[config.mk]
export PLATFORM = ihp-sg13g2
export DESIGN_NAME = vram_scanout
export DESIGN_NICKNAME = d
export VERILOG_FILES = /design/src/rtl/vram_scanout.sv
export SDC_FILE = /design/constraint.sdc
export NUM_CORES = 1
export LEC_CHECK = 0
export BUFFER_PORTS_ARGS = -buffer_cell sg13g2_buf_2
export CAP_MARGIN = 0
export CELL_PAD_IN_SITES_DETAIL_PLACEMENT = 1
export CELL_PAD_IN_SITES_GLOBAL_PLACEMENT = 2
export CORE_MARGIN = 20
export CORE_UTILIZATION = 42
export CTS_BUF_LIST = sg13g2_buf_16
export DETAILED_ROUTE_END_ITERATION = 10
export GPL_TIMING_DRIVEN = 0
export PLACE_DENSITY = 0.91
export RECOVER_POWER = 100
export SETUP_SLACK_MARGIN = 0.15
export SYNTH_ARGS = -nofsm -noshare
export SYNTH_HDL_FRONTEND = slang
export SYNTH_SLANG_ARGS = --single-unit
[constraint.sdc]
create_clock -name i_clk -period 2.95 [get_ports i_clk]
set_input_delay 0.59 -clock i_clk [delete_from_list [all_inputs] [get_ports i_clk]]
set_output_delay 0.59 -clock i_clk [all_outputs]
set_load 0.02 [all_outputs]
[src/rtl/vram_scanout.sv]
// rtl/vram_scanout.sv - 640x480 VGA scanout of the 128x64 2bpp VRAM as a scaled, centred window.
// Optional SCANLINE_EN halves the intensity of the last screen line of every VRAM row.
module vram_scanout #(
   parameter int          H_ACTIVE = 640,
   parameter int          H_FP     = 16,
   parameter int          H_SYNC   = 96,
   parameter int          H_BP     = 48,
   parameter int          V_ACTIVE = 480,
   parameter int          V_FP     = 10,
   parameter int          V_SYNC   = 2,
   parameter int          V_BP     = 33,
   parameter int          SCALE    = 4,
   parameter int          X_OFF    = 64,
   parameter int          Y_OFF    = 112,
   parameter logic [11:0] BORDER   = 12'h222
) (
   input  logic       i_clk,
   input  logic       i_reset,
   output logic [6:0] o_vram_hpos,
   output logic [5:0] o_vram_vpos,
   input  logic [1:0] i_vram_pixelo,
   output logic       o_vga_hs,
   output logic       o_vga_vs,
   output logic       o_vga_de,
   output logic [3:0] o_vga_r,
   output logic [3:0] o_vga_g,
   output logic [3:0] o_vga_b,
   output logic       o_vblank
);

   localparam int H_TOTAL = H_ACTIVE + H_FP + H_SYNC + H_BP;
   localparam int V_TOTAL = V_ACTIVE + V_FP + V_SYNC + V_BP;
   localparam int HW      = $clog2(H_TOTAL);
   localparam int VW      = $clog2(V_TOTAL);
   localparam int SW      = (SCALE > 1) ? $clog2(SCALE) : 1;

   localparam logic [HW-1:0] H_LAST = HW'(H_TOTAL - 1);
   localparam logic [HW-1:0] H_ACT  = HW'(H_ACTIVE);
   localparam logic [HW-1:0] HS_BEG = HW'(H_ACTIVE + H_FP);
   localparam logic [HW-1:0] HS_END = HW'(H_ACTIVE + H_FP + H_SYNC);
   localparam logic [HW-1:0] X_BEG  = HW'(X_OFF);
   localparam logic [HW-1:0] X_END  = HW'(X_OFF + 128 * SCALE);
   localparam logic [VW-1:0] V_LAST = VW'(V_TOTAL - 1);
   localparam logic [VW-1:0] V_ACT  = VW'(V_ACTIVE);
   localparam logic [VW-1:0] VS_BEG = VW'(V_ACTIVE + V_FP);
   localparam logic [VW-1:0] VS_END = VW'(V_ACTIVE + V_FP + V_SYNC);
   localparam logic [VW-1:0] Y_BEG  = VW'(Y_OFF);
   localparam logic [VW-1:0] Y_END  = VW'(Y_OFF + 64 * SCALE);
   localparam logic [SW-1:0] S_LAST = SW'(SCALE - 1);

   logic [HW-1:0] r_h;
   logic [VW-1:0] r_v;
   logic [SW-1:0] r_sx, r_sy;
   logic [6:0]    r_hpos;
   logic [5:0]    r_vpos;
   logic          r_hs1, r_vs1, r_act1, r_win1, r_vb1;
   logic          r_hs2, r_vs2, r_de2, r_vb2;
   logic [11:0]   r_rgb;
   logic [3:0]    w_chan;
   logic [11:0]   w_rgb;

   wire w_h_wrap = (r_h == H_LAST);
   wire w_in_act = (r_h < H_ACT) && (r_v < V_ACT);
   wire w_in_wy  = (r_v >= Y_BEG) && (r_v < Y_END);
   wire w_in_win = (r_h >= X_BEG) && (r_h < X_END) && w_in_wy;
   wire w_hs     = !((r_h >= HS_BEG) && (r_h < HS_END));
   wire w_vs     = !((r_v >= VS_BEG) && (r_v < VS_END));
   wire w_vb     = (r_h == '0) && (r_v == V_ACT);

   // Sub-counters step the VRAM address every SCALE pixels/lines instead of dividing.
   always_ff @(posedge i_clk or posedge i_reset) begin
      if (i_reset) begin
         r_h    <= '0;
         r_v    <= '0;
         r_sx   <= '0;
         r_sy   <= '0;
         r_hpos <= '0;
         r_vpos <= '0;
      end else begin
         if (w_h_wrap) begin
            r_h <= '0;
            r_v <= (r_v == V_LAST) ? '0 : r_v + 1'b1;
         end else begin
            r_h <= r_h + 1'b1;
         end
         if (w_in_win) begin
            if (r_sx == S_LAST) begin
               r_sx   <= '0;
               r_hpos <= r_hpos + 1'b1;
            end else begin
               r_sx <= r_sx + 1'b1;
            end
         end else begin
            r_sx   <= '0;
            r_hpos <= '0;
         end
         if (w_h_wrap) begin
            if (w_in_wy) begin
               if (r_sy == S_LAST) begin
                  r_sy   <= '0;
                  r_vpos <= r_vpos + 1'b1;
               end else begin
                  r_sy <= r_sy + 1'b1;
               end
            end else begin
               r_sy   <= '0;
               r_vpos <= '0;
            end
         end
      end
   end

   assign o_vram_hpos = w_in_win ? r_hpos : '0;
   assign o_vram_vpos = w_in_win ? r_vpos : '0;

`ifdef SCANLINE_EN
   logic r_dim1;
   always_ff @(posedge i_clk or posedge i_reset) begin
      if (i_reset) r_dim1 <= 1'b0;
      else         r_dim1 <= (r_sy == S_LAST);
   end
`endif

   // Stage 1: the VRAM read data lands while these delayed flags are current.
   always_ff @(posedge i_clk or posedge i_reset) begin
      if (i_reset) begin
         r_hs1  <= 1'b1;
         r_vs1  <= 1'b1;
         r_act1 <= 1'b0;
         r_win1 <= 1'b0;
         r_vb1  <= 1'b0;
      end else begin
         r_hs1  <= w_hs;
         r_vs1  <= w_vs;
         r_act1 <= w_in_act;
         r_win1 <= w_in_win;
         r_vb1  <= w_vb;
      end
   end

   always_comb begin
      w_chan = {i_vram_pixelo, i_vram_pixelo};
`ifdef SCANLINE_EN
      if (r_dim1) w_chan = {1'b0, w_chan[3:1]};
`endif
      w_rgb = '0;
      if (r_win1)      w_rgb = {w_chan, w_chan, w_chan};
      else if (r_act1) w_rgb = BORDER;
   end

   always_ff @(posedge i_clk or posedge i_reset) begin
      if (i_reset) begin
         r_hs2 <= 1'b1;
         r_vs2 <= 1'b1;
         r_de2 <= 1'b0;
         r_vb2 <= 1'b0;
         r_rgb <= '0;
      end else begin
         r_hs2 <= r_hs1;
         r_vs2 <= r_vs1;
         r_de2 <= r_act1;
         r_vb2 <= r_vb1;
         r_rgb <= w_rgb;
      end
   end

   assign o_vga_hs = r_hs2;
   assign o_vga_vs = r_vs2;
   assign o_vga_de = r_de2;
   assign o_vga_r  = r_rgb[11:8];
   assign o_vga_g  = r_rgb[7:4];
   assign o_vga_b  = r_rgb[3:0];
   assign o_vblank = r_vb2;

endmodule

## Word-level counts from Yosys, hierarchy flattened

Cells that the tools add are included.

| word-level totals | value |
|---|---|
| logic and storage cells | 64 |
| input bits | 4 |
| output and inout port bits | 29 |
| flip-flop bits (word level) | 58 |

| operators by class | value |
|---|---|
| equal/unequal tests | 7 |
| $lt $le $gt $ge | 10 |
| muxes and demuxes | 14 |
| reduce and logical (&&, ||, !) cells | 11 |
| add/sub/neg operators | 6 |

Operator list:

| cell | number |
|---|---|
| $lt 10x10->1 const B | 3 |
| $lt 10x9->1 const B | 3 |
| $mux 10 | 3 |
| $mux 7 | 3 |
| $add 10x1->10 const B | 2 |
| $eq 10x10->1 const B | 2 |
| $ge 10x7->1 const B | 2 |
| $mux 6 | 3 |
| $mux 12 | 1 |
| $eq 10x9->1 const B | 1 |
| $ge 10x10->1 const B | 1 |
| $ge 10x9->1 const B | 1 |
| $logic_not 10->1 | 1 |
| $mux 2 | 4 |
| $add 7x1->7 const B | 1 |
| $logic_and 1x1->1 | 7 |
| $add 6x1->6 const B | 1 |
| $add 2x1->2 const B | 2 |
| $eq 2x2->1 const B | 2 |
| $ne 2x1->1 const B | 2 |
| $logic_not 1->1 | 2 |
| $reduce_and 2->1 | 1 |

## Logic depth before layout (Yosys ltp)

Gate-level depths: netlist of the first run.

| logic depth | value |
|---|---|
| word-level depth | 4 |
| gate-level depth with buffers | 9 |
| mapped depth without buffers | 6 |

## Least setup slack after synthesis of the first run

OpenSTA, ideal clock, no wires.

| path | value |
|---|---|
| kind | reg2out |
| from | register r_v[4] |
| to | output o_vram_hpos[0] |
| arrival | 1075 ps |
| stages on the path, launching flop included | 8 |
| slack | 1285 ps |
| path through | dfrbpq_1 > nand3_1 > a221oi_1 > and2_1 > nand2_1 > inv_1 > buf_1 > and2_1 |

| between the ends | value |
|---|---|
| word-level cells in the longest chain between the ends | 4 |
| elaborated cells between the ends (all ways) | 5 |

RTL lines:

| item | RTL line | text |
|---|---|---|
| start: declaration | 52 | `logic [VW-1:0] r_v;` |
| start signal: assignment | 82 | `r_v <= (r_v == V_LAST) ? '0 : r_v + 1'b1;` |
| $ge 10x7->1 or $lt 10x9->1 (tied branches) | 64 | `wire w_in_wy = (r_v >= Y_BEG) && (r_v < Y_END);` |
| $logic_and 1x1->1 (*) | 64 |  |
| $logic_and 1x1->1 (*) | 65 | `wire w_in_win = (r_h >= X_BEG) && (r_h < X_END) && w_in_wy;` |
| via w_in_win | 65 |  |
| $mux 7 (*) | 113 | `assign o_vram_hpos = w_in_win ? r_hpos : '0;` |
| end: declaration | 19 | `output logic [6:0] o_vram_hpos,` |

Mark *: on every way through the listed nets, which the timed path passes. The rest lies on a longest branch.

## Worst setup path after layout of the first run

| path | value |
|---|---|
| from | register r_h[6] |
| to | output o_vram_hpos[2] |

| between the ends | value |
|---|---|
| word-level cells in the longest chain between the ends | 4 |
| elaborated cells between the ends (all ways) | 5 |

RTL lines:

| item | RTL line | text |
|---|---|---|
| start: declaration | 51 | `logic [HW-1:0] r_h;` |
| start signal: assignment | 84 | `r_h <= r_h + 1'b1;` |
| $ge 10x7->1 or $lt 10x10->1 (tied branches) | 65 |  |
| $logic_and 1x1->1 (*) (2 in series) | 65 |  |
| via w_in_win | 65 |  |
| $mux 7 (*) | 113 |  |

Marks and branches as above.

==> results of run 1 <==
==> sequential cells by signal, summed over array words and instances, names as in the netlist <==
signal	cells
r_win1	1
r_hpos	7
o_vga_vs	1
r_act1	1
r_rgb	3
r_vpos	6
r_h	10
r_v	10
r_sy	2
o_vga_hs	1
r_hs1	1
o_vga_de	1
r_sx	2
r_vb1	1
r_vs1	1
o_vblank	1
==> stage by stage <==
step	setup slack (ps)	power, W	hold WS [ps]	util, %	cells
after detailed placement	805	0.000908	185	49.0	287
after floorplan	1280	0.000902	184	-	240
after global routing	204	0.00159	195	53.0	303
after CTS	525	0.00157	185	53.7	303
final	424	0.00156	191	53.0	303
after global placement	901	0.000907	184	47.8	272
==> how the worst min path moves through the flow <==
stage	startpoint	end	slack, ps	cells after the start
after floorplan	r_vb1	o_vblank	180	0
after global placement	r_vs1	o_vga_vs	180	0
after detailed placement	r_hs1	o_vga_hs	180	0
after CTS	r_hs1	o_vga_hs	190	0
after global routing	r_hs1	o_vga_hs	200	0
final	r_hs1	o_vga_hs	190	0
==> cells in the mapped netlist <==
cell      number
buf_2          3
nor2b_1        2
a221oi_1       1
nand3_1       15
and4_1         2
nand2_1       15
nor3_1         7
dfrbpq_1      49
nor2_1        27
or2_1          1
nor4_1         7
nor4_2         1
mux2_1         2
nand4_1        8
and2_1        20
o21ai_1       10
a21o_1         4
buf_4          2
nand2b_1       2
xnor2_1       17
a21oi_1        5
buf_1         12
and3_1         3
or4_1          1
xor2_1         8
inv_1         14
nand3b_1       2
==> cells in the final DEF (no fill, tap or decap), drive strengths merged <==
cell	Yosys	layout
or4	1	1
dfrbpq	49	49
nand4	8	8
o21ai	10	10
xor2	8	8
dlygate4sd2	0	2
a21o	4	4
nand3b	2	2
nor3	7	7
and4	2	2
or2	1	1
and2	20	20
and3	3	3
xnor2	17	17
nor2	27	27
nor4	8	8
inv	14	21
buf	17	71
a221oi	1	1
mux2	2	2
a21oi	5	5
nand3	15	15
nor2b	2	2
nand2b	2	2
nand2	15	15
==> layer usage <==
metal | wire, um | vias to the layer above | share of wire, %
Metal5 | 10 | - | 0.13
Metal3 | 3190 | 8 | 42
Metal2 | 4350 | 803 | 57
Metal4 | 42 | 2 | 0.55
Metal1 | - | 957 | -
==> area by class of cell <==
cell class / count / area, um2
inverters: 14 / 76.2
multi-input cells: 160 / 1610
clock buffers: 9 / 408
clock inverters: 7 / 38.1
plain buffers: 17 / 142
fillers: 632 / 4460
repair buffers: 47 / 345
flip-flops and latches: 49 / 2400
==> power by group <==
part / internal (W) / total (W) / switching (W)
logic: 0.00000251 / 0.0000123 / 0.00000979
registers: 0.000889 / 0.000889 / 0
clock network: 0.000450 / 0.000654 / 0.000204
total: 0.00134 / 0.00156 / 0.000214
==> kinds of logic after synthesis <==
group           synth area share, %
simple gates                   24.1
mux                           0.855
xor+xnor                       8.55
flops                          56.6
buf+inv                        5.17
compound gates                 4.75
==> flow_summary.json, run 1 <==
{
  "cts_hold_buf": 0,
  "numPortBuffers": 32,
  "crit_family": "buffers and inverters",
  "grtUsagemetal4_pct": 0,
  "rows": 25,
  "rr_startpoint": "r_h[6]",
  "cp-start-kind": "flip-flop",
  "start_util_pct": 44.8,
  "ys_top_cells_by_area": "dfrbpq_1 (57%), xnor2_1 (5.8%), nor2_1 (4.6%), and2_1 (4.3%), nand3_1 (3.2%)",
  "cts.clk_slew.worst_paths_ps": 20,
  "via_count": 1770,
  "slew_headroom_pct": 72.9,
  "rr_endpoint": "r_vpos[4]",
  "clk_latency_ps": 160,
  "synthesis.nets": 244,
  "syn_to_final_growth_pct": 18.3,
  "hold_class": "flip-flop to flip-flop",
  "wl_mm": 7.59,
  "cts_root_buffer": "buf_16",
  "cp_max_fo": 8,
  "ctsHtreeMaxLevel": 3,
  "maxCapViolCount": 0,
  "tritoncts": "done",
  "fin_setup_tns_ps": 0,
  "status": "complete, no violations",
  "final_cell_area_um2": 5020,
  "path_buf_inv": 7,
  "ys_ff_latch": 49,
  "cts_resized": 0,
  "die-area_um2": 19700,
  "use_metal3_pct": 7.91,
  "timing.fmax_ghz": 0.396,
  "avgSynthCellArea_um2": 17.7,
  "clock_sinks": 49,
  "grtUsageTotal_pct": 5.53,
  "yosys.area.top_type": "dfrbpq_1",
  "post-cts-setup-buffers": 0,
  "synth_top_area_share_pct": 56.6,
  "r2r_slack_ps": 580,
  "fin_crit_ps": 2530,
  "worstMarginPinSlew_ps": 679,
  "ys_seq_area_share_pct": 56.6,
  "routed_via_density": 5.84,
  "overflow": 0,
  "irDropWorstVdd_mv": 3.44,
  "antenna_cells": 0,
  "slowest_delay_ps": 200,
  "clock_path_buffers": 2,
  "first_pass_iters": 4,
  "slew_viol_final": 0,
  "place.gp.congestion": 0.512,
  "grt_pass1_vias": 1882,
  "die_w_um": 141,
  "wire_per_inst_um": 25.1,
  "ios": 33,
  "powerDensity_nw_per_um2": 310,
  "setup_viol": 0,
  "fin_crit_sh_pct": 85.6,
  "grt_max_degree": 9,
  "skew_ps": 1.67,
  "cp-end-kind": "output pin",
  "crit_top_cell": "buf_1",
  "metal2_usage_pct": 15.1,
  "grt_setup_unrepaired": "no",
  "grt_pass1_wl_mm": 12.1,
  "die_h_um": 141,
  "cts_buffers": 9,
  "synth_warnings": 1,
  "synth_cell_type_count": 27,
  "grt_busiest_layer": "Metal2",
  "p_leak_nw": 276,
  "cp.arrival_ps": 1940,
  "path_cells": "dlygate4sd2_1 > buf_1 > or2_1 > buf_1 > nor2_1 > xnor2_1 > nand2_1 > inv_1 > buf_1 > buf_1 > and2_1 > buf_1",
  "reg2reg_depth": 10,
  "synth_cells": 240,
  "slowest_stage": "dlygate4sd2_1",
  "drt_iter0_drc": 97,
  "drc": 0,
  "syn_area_um2": 4240,
  "path_class": "flip-flop to output pin",
  "antenna_found_initial": 0,
  "fin_nets": 302,
  "taps": 0,
  "ant_nets": 0,
  "core-area_um2": 9480,
  "cp.required_ps": 2360,
  "critPathCapture": "o_vram_hpos[2]",
  "critical_path_depth": 12,
  "dp_hpwl_mm": 5.39,
  "cp-startpoint": "r_h[6]",
  "dpl_cell_area_um2": 4640,
  "drive_gt1_share_pct": 4.29,
  "drv_fanout": 0,
  "hold_violations": 0
}
No activity file was read; power rests on OpenSTA's default activity.
==> inputs of run 2 (changes only) <==
Settings changed: BUFFER_PORTS_ARGS -buffer_cell sg13g2_buf_2 to not set, CORE_UTILIZATION 42 to 45, DONT_BUFFER_PORTS set to 1, PLACE_DENSITY 0.91 to 0.9.
==> run 2 against run 1 <==
Sequential cell count is the same; non-clock buffer count is 32 lower; register-to-register slack gained 40 ps; worst hold slack barely moved; first-iteration DRC count fell by 18%; wire length down 8.2%; core utilization grew 1.7 points; clock-buffer cell count is the same; clock power about the same; setup slack gained 130 ps; die area down 4.8%; design area shrank 4.7%.
==> flow_summary.json, run 2 (same netlist as run 1, synthesis figures left out) <==
{
  "status": "complete, no violations",
  "cp-end-kind": "output pin",
  "die_h_um": 137,
  "p_int_w": 0.00134,
  "hold_class": "flip-flop to flip-flop",
  "drive_gt1_share_pct": 4.06,
  "irDropWorstVdd_mv": 4.02,
  "powerDensity_nw_per_um2": 324,
  "drt_iter0_drc": 80,
  "ios": 33,
  "numPortBuffers": 0,
  "clock_path_buffers": 2,
  "cp.required_ps": 2360,
  "rows": 24,
  "layout_common_cells": "dfrbpq_1 (49), buf_1 (28), nor2_1 (27)",
  "via_count": 1665,
  "total_power_w": 0.00155,
  "top_regs": "r_h: 10 flops, r_v: 10 flops, r_hpos: 7 flops",
  "path_class": "flip-flop to output pin",
  "wire_per_inst_um": 25.7,
  "dpl_worst_slack_ps": 847,
  "wl_metal2_mm": 3.73,
  "cts_resized": 0,
  "ant_nets": 0,
  "cts_hold_buf": 0,
  "grtUsageTotal_pct": 5.27,
  "slew_viol_final": 0,
  "worstMarginPinSlew_ps": 698,
  "maxCapViolCount": 0,
  "final_common_cell": "dfrbpq_1",
  "place_inst": 255,
  "timing.fmax_ghz": 0.417,
  "clkPwrFrac_pct": 42.1,
  "drc": 0,
  "instances_no_fill": 271,
  "swShare_pct": 13.6,
  "fin_setup_tns_ps": 0,
  "overflow": 0,
  "setup_viol": 0,
  "clk_latency_ps": 160,
  "antenna_cells": 0,
  "worst_slack_ps": 550,
  "grt_pass1_vias": 1752,
  "grt_pass1_wl_mm": 11.2,
  "die-area_um2": 18800,
  "slew_headroom_pct": 72.2,
  "tritoncts": "done",
  "routed-wl-metal4_um": 57,
  "power.share.sequential_pct": 57.2,
  "cp.arrival_ps": 1810,
  "skew_ps": 3.71,
  "grt_setup_unrepaired": "no",
  "cp_max_fo": 8,
  "cts_buffers": 9,
  "fin_crit_ps": 2400,
  "first_pass_iters": 5,
  "hold_violations": 0,
  "core-area_um2": 8750,
  "post-cts-setup-buffers": 0,
  "drv_fanout": 0,
  "min_from": "r_vb1",
  "p_sw_w": 0.000212,
  "utilization_pct": 54.7,
  "cts.clk_slew.worst_paths_ps": 20,
  "fin_crit_sh_pct": 81.3,
  "rr_startpoint": "r_h[6]",
  "antenna_found_initial": 0,
  "combPwrFrac_pct": 0.7,
  "start_util_pct": 48.5,
  "wl_mm": 6.97,
  "syn_to_final_growth_pct": 12.8,
  "fin_nets": 270,
  "wl_metal3_mm": 3.18,
  "cp-startpoint": "r_h[6]",
  "clock_sinks": 49,
  "ctsHtreeMaxLevel": 3,
  "place.gp.congestion": 0.527,
  "taps": 0,
  "dp_hpwl_mm": 5.05,
  "routed_via_density": 6.14,
  "die_w_um": 137,
  "cts_root_buffer": "buf_16",
  "p_leak_nw": 248,
  "grt_max_degree": 9,
  "cp-start-kind": "flip-flop"
}
run 2: cell count changes in the layout (fill, tap and decap cells not counted):
cell / before / now
buf_1: 58 / 28
buf_2: 4 / 2
run 2: worst max-delay path, cell delays in order, from the launching register on:
cell	delay (ps)
dfrbpq_1	160
dlygate4sd2_1	200
buf_1	140
or2_1	130
buf_1	110
nor2_1	140
xnor2_1	120
nand2_1	130
buf_1	130
buf_1	170
nor2_1	220
run 2: metal layers:
layer   up-vias  GRT usage (%)  part of all wire (%)
Metal5        -              0                     0
Metal4        0              0                  0.82
Metal3       16           8.31                    46
Metal2      760           13.4                    54
Metal1      889              -                     -
run 2: cell type report:
| type | count | area (um2) |
|---|---|---|
| Sequential cell | 49 | 2400 |
| Timing Repair Buffer | 15 | 109 |
| Buffer | 17 | 142 |
| Fill cell | 563 | 3970 |
| Multi-Input combinational cell | 160 | 1610 |
| Inverter | 14 | 76.2 |
| Clock inverter | 7 | 38.1 |
| Clock buffer | 9 | 408 |
run 2: metrics by stage:
step	hold slack, ps	instance area (um2)
2_1_floorplan	184	4240
3_3_place_gp	185	4240
3_5_place_dp	185	4350
4_1_cts	189	4800
5_1_grt	195	4790
6_report	191	4790
run 2: final timing paths:
path                                   to  slack (ps)  cells after the start
min                              o_vblank         190                      0
max reg2reg                     r_vpos[4]         620                     10
max                        o_vram_vpos[0]         550                     10
min reg2reg                      o_vblank         190                      0
max in group asynchronous        o_vga_vs        1660                      4
min in group asynchronous          r_v[5]         740                      2
run 2: power by group through the flow:
stage,Clock [W],Combinational [W],Sequential (W)
finish,0.000653,0.0000108,0.000889
CTS,0.000663,0.0000112,0.000889
floorplan,0,0.00000617,0.000896
detailed placement,0,0.0000112,0.000895
global route,0.000686,0.0000121,0.000888
global placement,0,0.00000819,0.000897
==> inputs of run 3 (changes only) <==
Settings changed: ABC_AREA set to 1, CORE_UTILIZATION 45 to 40, PLACE_DENSITY 0.9 to 0.84.
Clock period 2.95 ns to 2.5 ns, I/O delays scaled along.
==> run 3 against run 2 <==
Sequential share of layout area down 0.41 points; register-to-register slack gained 170 ps; cell count up 13%; synthesized cell count increased by 16%; worst hold slack got worse by 1.1 ps; clock power increased by 19%; die area up 11%; via count is 5.1% higher; clock-buffer cell count stayed put; critical endpoint unchanged; highest routed layer unchanged.
==> flow_summary.json, run 3 <==
{
  "synth_compound_area_share_pct": 3.31,
  "maxCapViolCount": 0,
  "cts_hold_buf": 0,
  "timing.fmax_ghz": 0.474,
  "fin_nets": 305,
  "start_util_pct": 41.3,
  "final_common_cell": "dfrbpq_1",
  "drv_fanout": 0,
  "dpl_cell_area_um2": 4470,
  "die-area_um2": 21000,
  "fin_crit_ps": 2110,
  "cts_root_buffer": "buf_16",
  "fin_setup_tns_ps": 0,
  "antenna_cells": 0,
  "tritoncts": "done",
  "core-area_um2": 10600,
  "overflow": 0,
  "antenna_found_initial": 0,
  "cp.required_ps": 2000,
  "via_count": 1750,
  "utilization_pct": 45.4,
  "drt_iter0_drc": 68,
  "cp-end-kind": "output pin",
  "clk_latency_ps": 160,
  "synth_top_area_share_pct": 54.7,
  "grt_busiest_layer": "Metal2",
  "post-cts-setup-buffers": 0,
  "synthesis.nets": 283,
  "fin_hold_ws_ps": 190,
  "cts_buffers": 9,
  "die_w_um": 145,
  "ys_ff_latch": 49,
  "grtUsageTotal_pct": 5.22,
  "fin_crit_sh_pct": 84.3,
  "yosys.area.top_type": "dfrbpq_1",
  "ys.flop_type": "dfrbpq_1",
  "grtUsagemetal4_pct": 0.0659,
  "grt_pass1_wl_mm": 12.3,
  "ant_nets": 0,
  "p_leak_nw": 360,
  "irDropWorstVdd_mv": 2.24,
  "synth-simple-area-share_pct": 29.3,
  "layout_common_cells": "dfrbpq_1 (49), inv_1 (45), nor2_1 (44)",
  "cts_resized": 0,
  "taps": 0,
  "numPortBuffers": 0,
  "path_class": "flip-flop to output pin",
  "synth_warnings": 1,
  "slew_viol_final": 0,
  "synth_cells": 279,
  "grt_setup_unrepaired": "no",
  "wl_metal2_mm": 4.19,
  "cp-start-kind": "flip-flop",
  "synth_comb_area_leader": "simple AND/OR/NAND/NOR gates",
  "yosysMostFrequentCell": "dfrbpq_1",
  "ios": 33,
  "worstMarginPinSlew_ps": 281,
  "cts.clk_slew.worst_paths_ps": 30,
  "drive_gt1_share_pct": 5.56,
  "grt_max_degree": 9,
  "synth_cell_type_count": 25,
  "wire_per_inst_um": 24.8,
  "ctsHtreeMaxLevel": 3,
  "status": "complete, no violations",
  "skew_ps": 3.17,
  "use_metal3_pct": 7.58,
  "synthXorXnorAreaFrac_pct": 4.30,
  "cp.arrival_ps": 1610,
  "routed_via_density": 5.72,
  "wl_metal3_mm": 3.31,
  "cp_max_fo": 8,
  "hold_class": "flip-flop to flip-flop",
  "hold_violations": 0,
  "dp_hpwl_mm": 5.85,
  "rows": 27,
  "die_h_um": 145,
  "ys_seq_area_share_pct": 54.7,
  "first_pass_iters": 4,
  "place.gp.congestion": 0.517,
  "clock_sinks": 49,
  "syn_to_final_growth_pct": 9.92,
  "metal2_usage_pct": 14.1,
  "final_cell_area_um2": 4830,
  "slew_headroom_pct": 88.8,
  "powerDensity_nw_per_um2": 381,
  "grt_pass1_vias": 1939,
  "avgSynthCellArea_um2": 15.7,
  "wl_mm": 7.59,
  "routed-wl-metal4_um": 91,
  "drc": 0,
  "ys_top_cells_by_area": "dfrbpq_1 (55%), nand2_1 (6.6%), nor2_1 (6.6%), inv_1 (4.7%), nand3_1 (4.3%)",
  "syn_area_um2": 4390,
  "top_regs": "r_h: 10 flops, r_v: 10 flops, r_hpos: 7 flops",
  "ys_top_cells_by_count": "dfrbpq_1 (49), nand2_1 (40), nor2_1 (40)",
  "setup_viol": 0,
  "synthMuxAreaShare_pct": 0,
  "total_power_w": 0.00184,
  "clock_path_buffers": 2
}
run 3: changes by cell type after synthesis, moves of 5 or more:
cell | previous run | this run
nand2_1 | 15 | 40
inv_1 | 14 | 38
and2_1 | 20 | 1
nor2_1 | 27 | 40
nor3_2 | 0 | 8
a21oi_1 | 5 | 11
nand3_1 | 15 | 21
nor2b_1 | 2 | 8
xnor2_1 | 17 | 11
xor2_1 | 8 | 2
nor4_1 | 7 | 2
o21ai_1 | 10 | 5
run 3: worst paths after layout:
check | startpoint | end | slack (ps) | cells past startpoint
setup / recovery | r_v[4] | o_vram_vpos[0] | 390 | 9
hold / removal | r_vs1 | o_vga_vs | 190 | 0
setup reg to reg | r_h[0] | r_sy[1] | 790 | 8
hold reg to reg | r_vs1 | o_vga_vs | 190 | 0
max in group asynchronous | i_reset | r_v[1] | 1240 | 4
min in group asynchronous | i_reset | r_vpos[4] | 680 | 2
run 3: through the flow:
step	setup slack (ps)	std cells
3_5_place_dp	646	290
6_report	392	306
2_1_floorplan	935	279
5_1_grt	168	306
3_3_place_gp	584	279
4_1_cts	458	306
run 3: layout make-up:
| cell class | instances | area (um2) |
|---|---|---|
| Timing Repair Buffer | 11 | 79.8 |
| Inverter | 40 | 221 |
| Multi-Input combinational cell | 176 | 1550 |
| Clock inverter | 7 | 38.1 |
| Buffer | 14 | 129 |
| Sequential cell | 49 | 2400 |
| Clock buffer | 9 | 408 |
| Fill cell | 730 | 5800 |
run 3: report_power, final:
group          internal, W  switching [W]
Combinational   0.00000195      0.0000117
Sequential         0.00105              0
Clock             0.000531       0.000243
Total              0.00158       0.000255
run 3: layer usage:
layer | part of all wire [%] | vias up
Metal5 | 0 | -
Metal4 | 1.2 | 0
Metal3 | 44 | 9
Metal2 | 55 | 780
Metal1 | - | 961
run 3: logic make-up (layout without fill, tap and decap cells):
family                    count (synthesis)  count (layout)
buffers and inverters                    54              81
DFF                                      49              49
AOI/OAI and AO/OA                        16              16
xor gates and xnor gates                 13              13
and+or+nand+nor                         147             147
run 3: critical path: stages (launching register included):
cell      delay, ps
dfrbpq_1        250
nand3_1         200
nand3_1          90
nand3_1          80
buf_1           150
nor2_1          120
inv_2            70
buf_1            90
buf_1           160
nor2_1          230
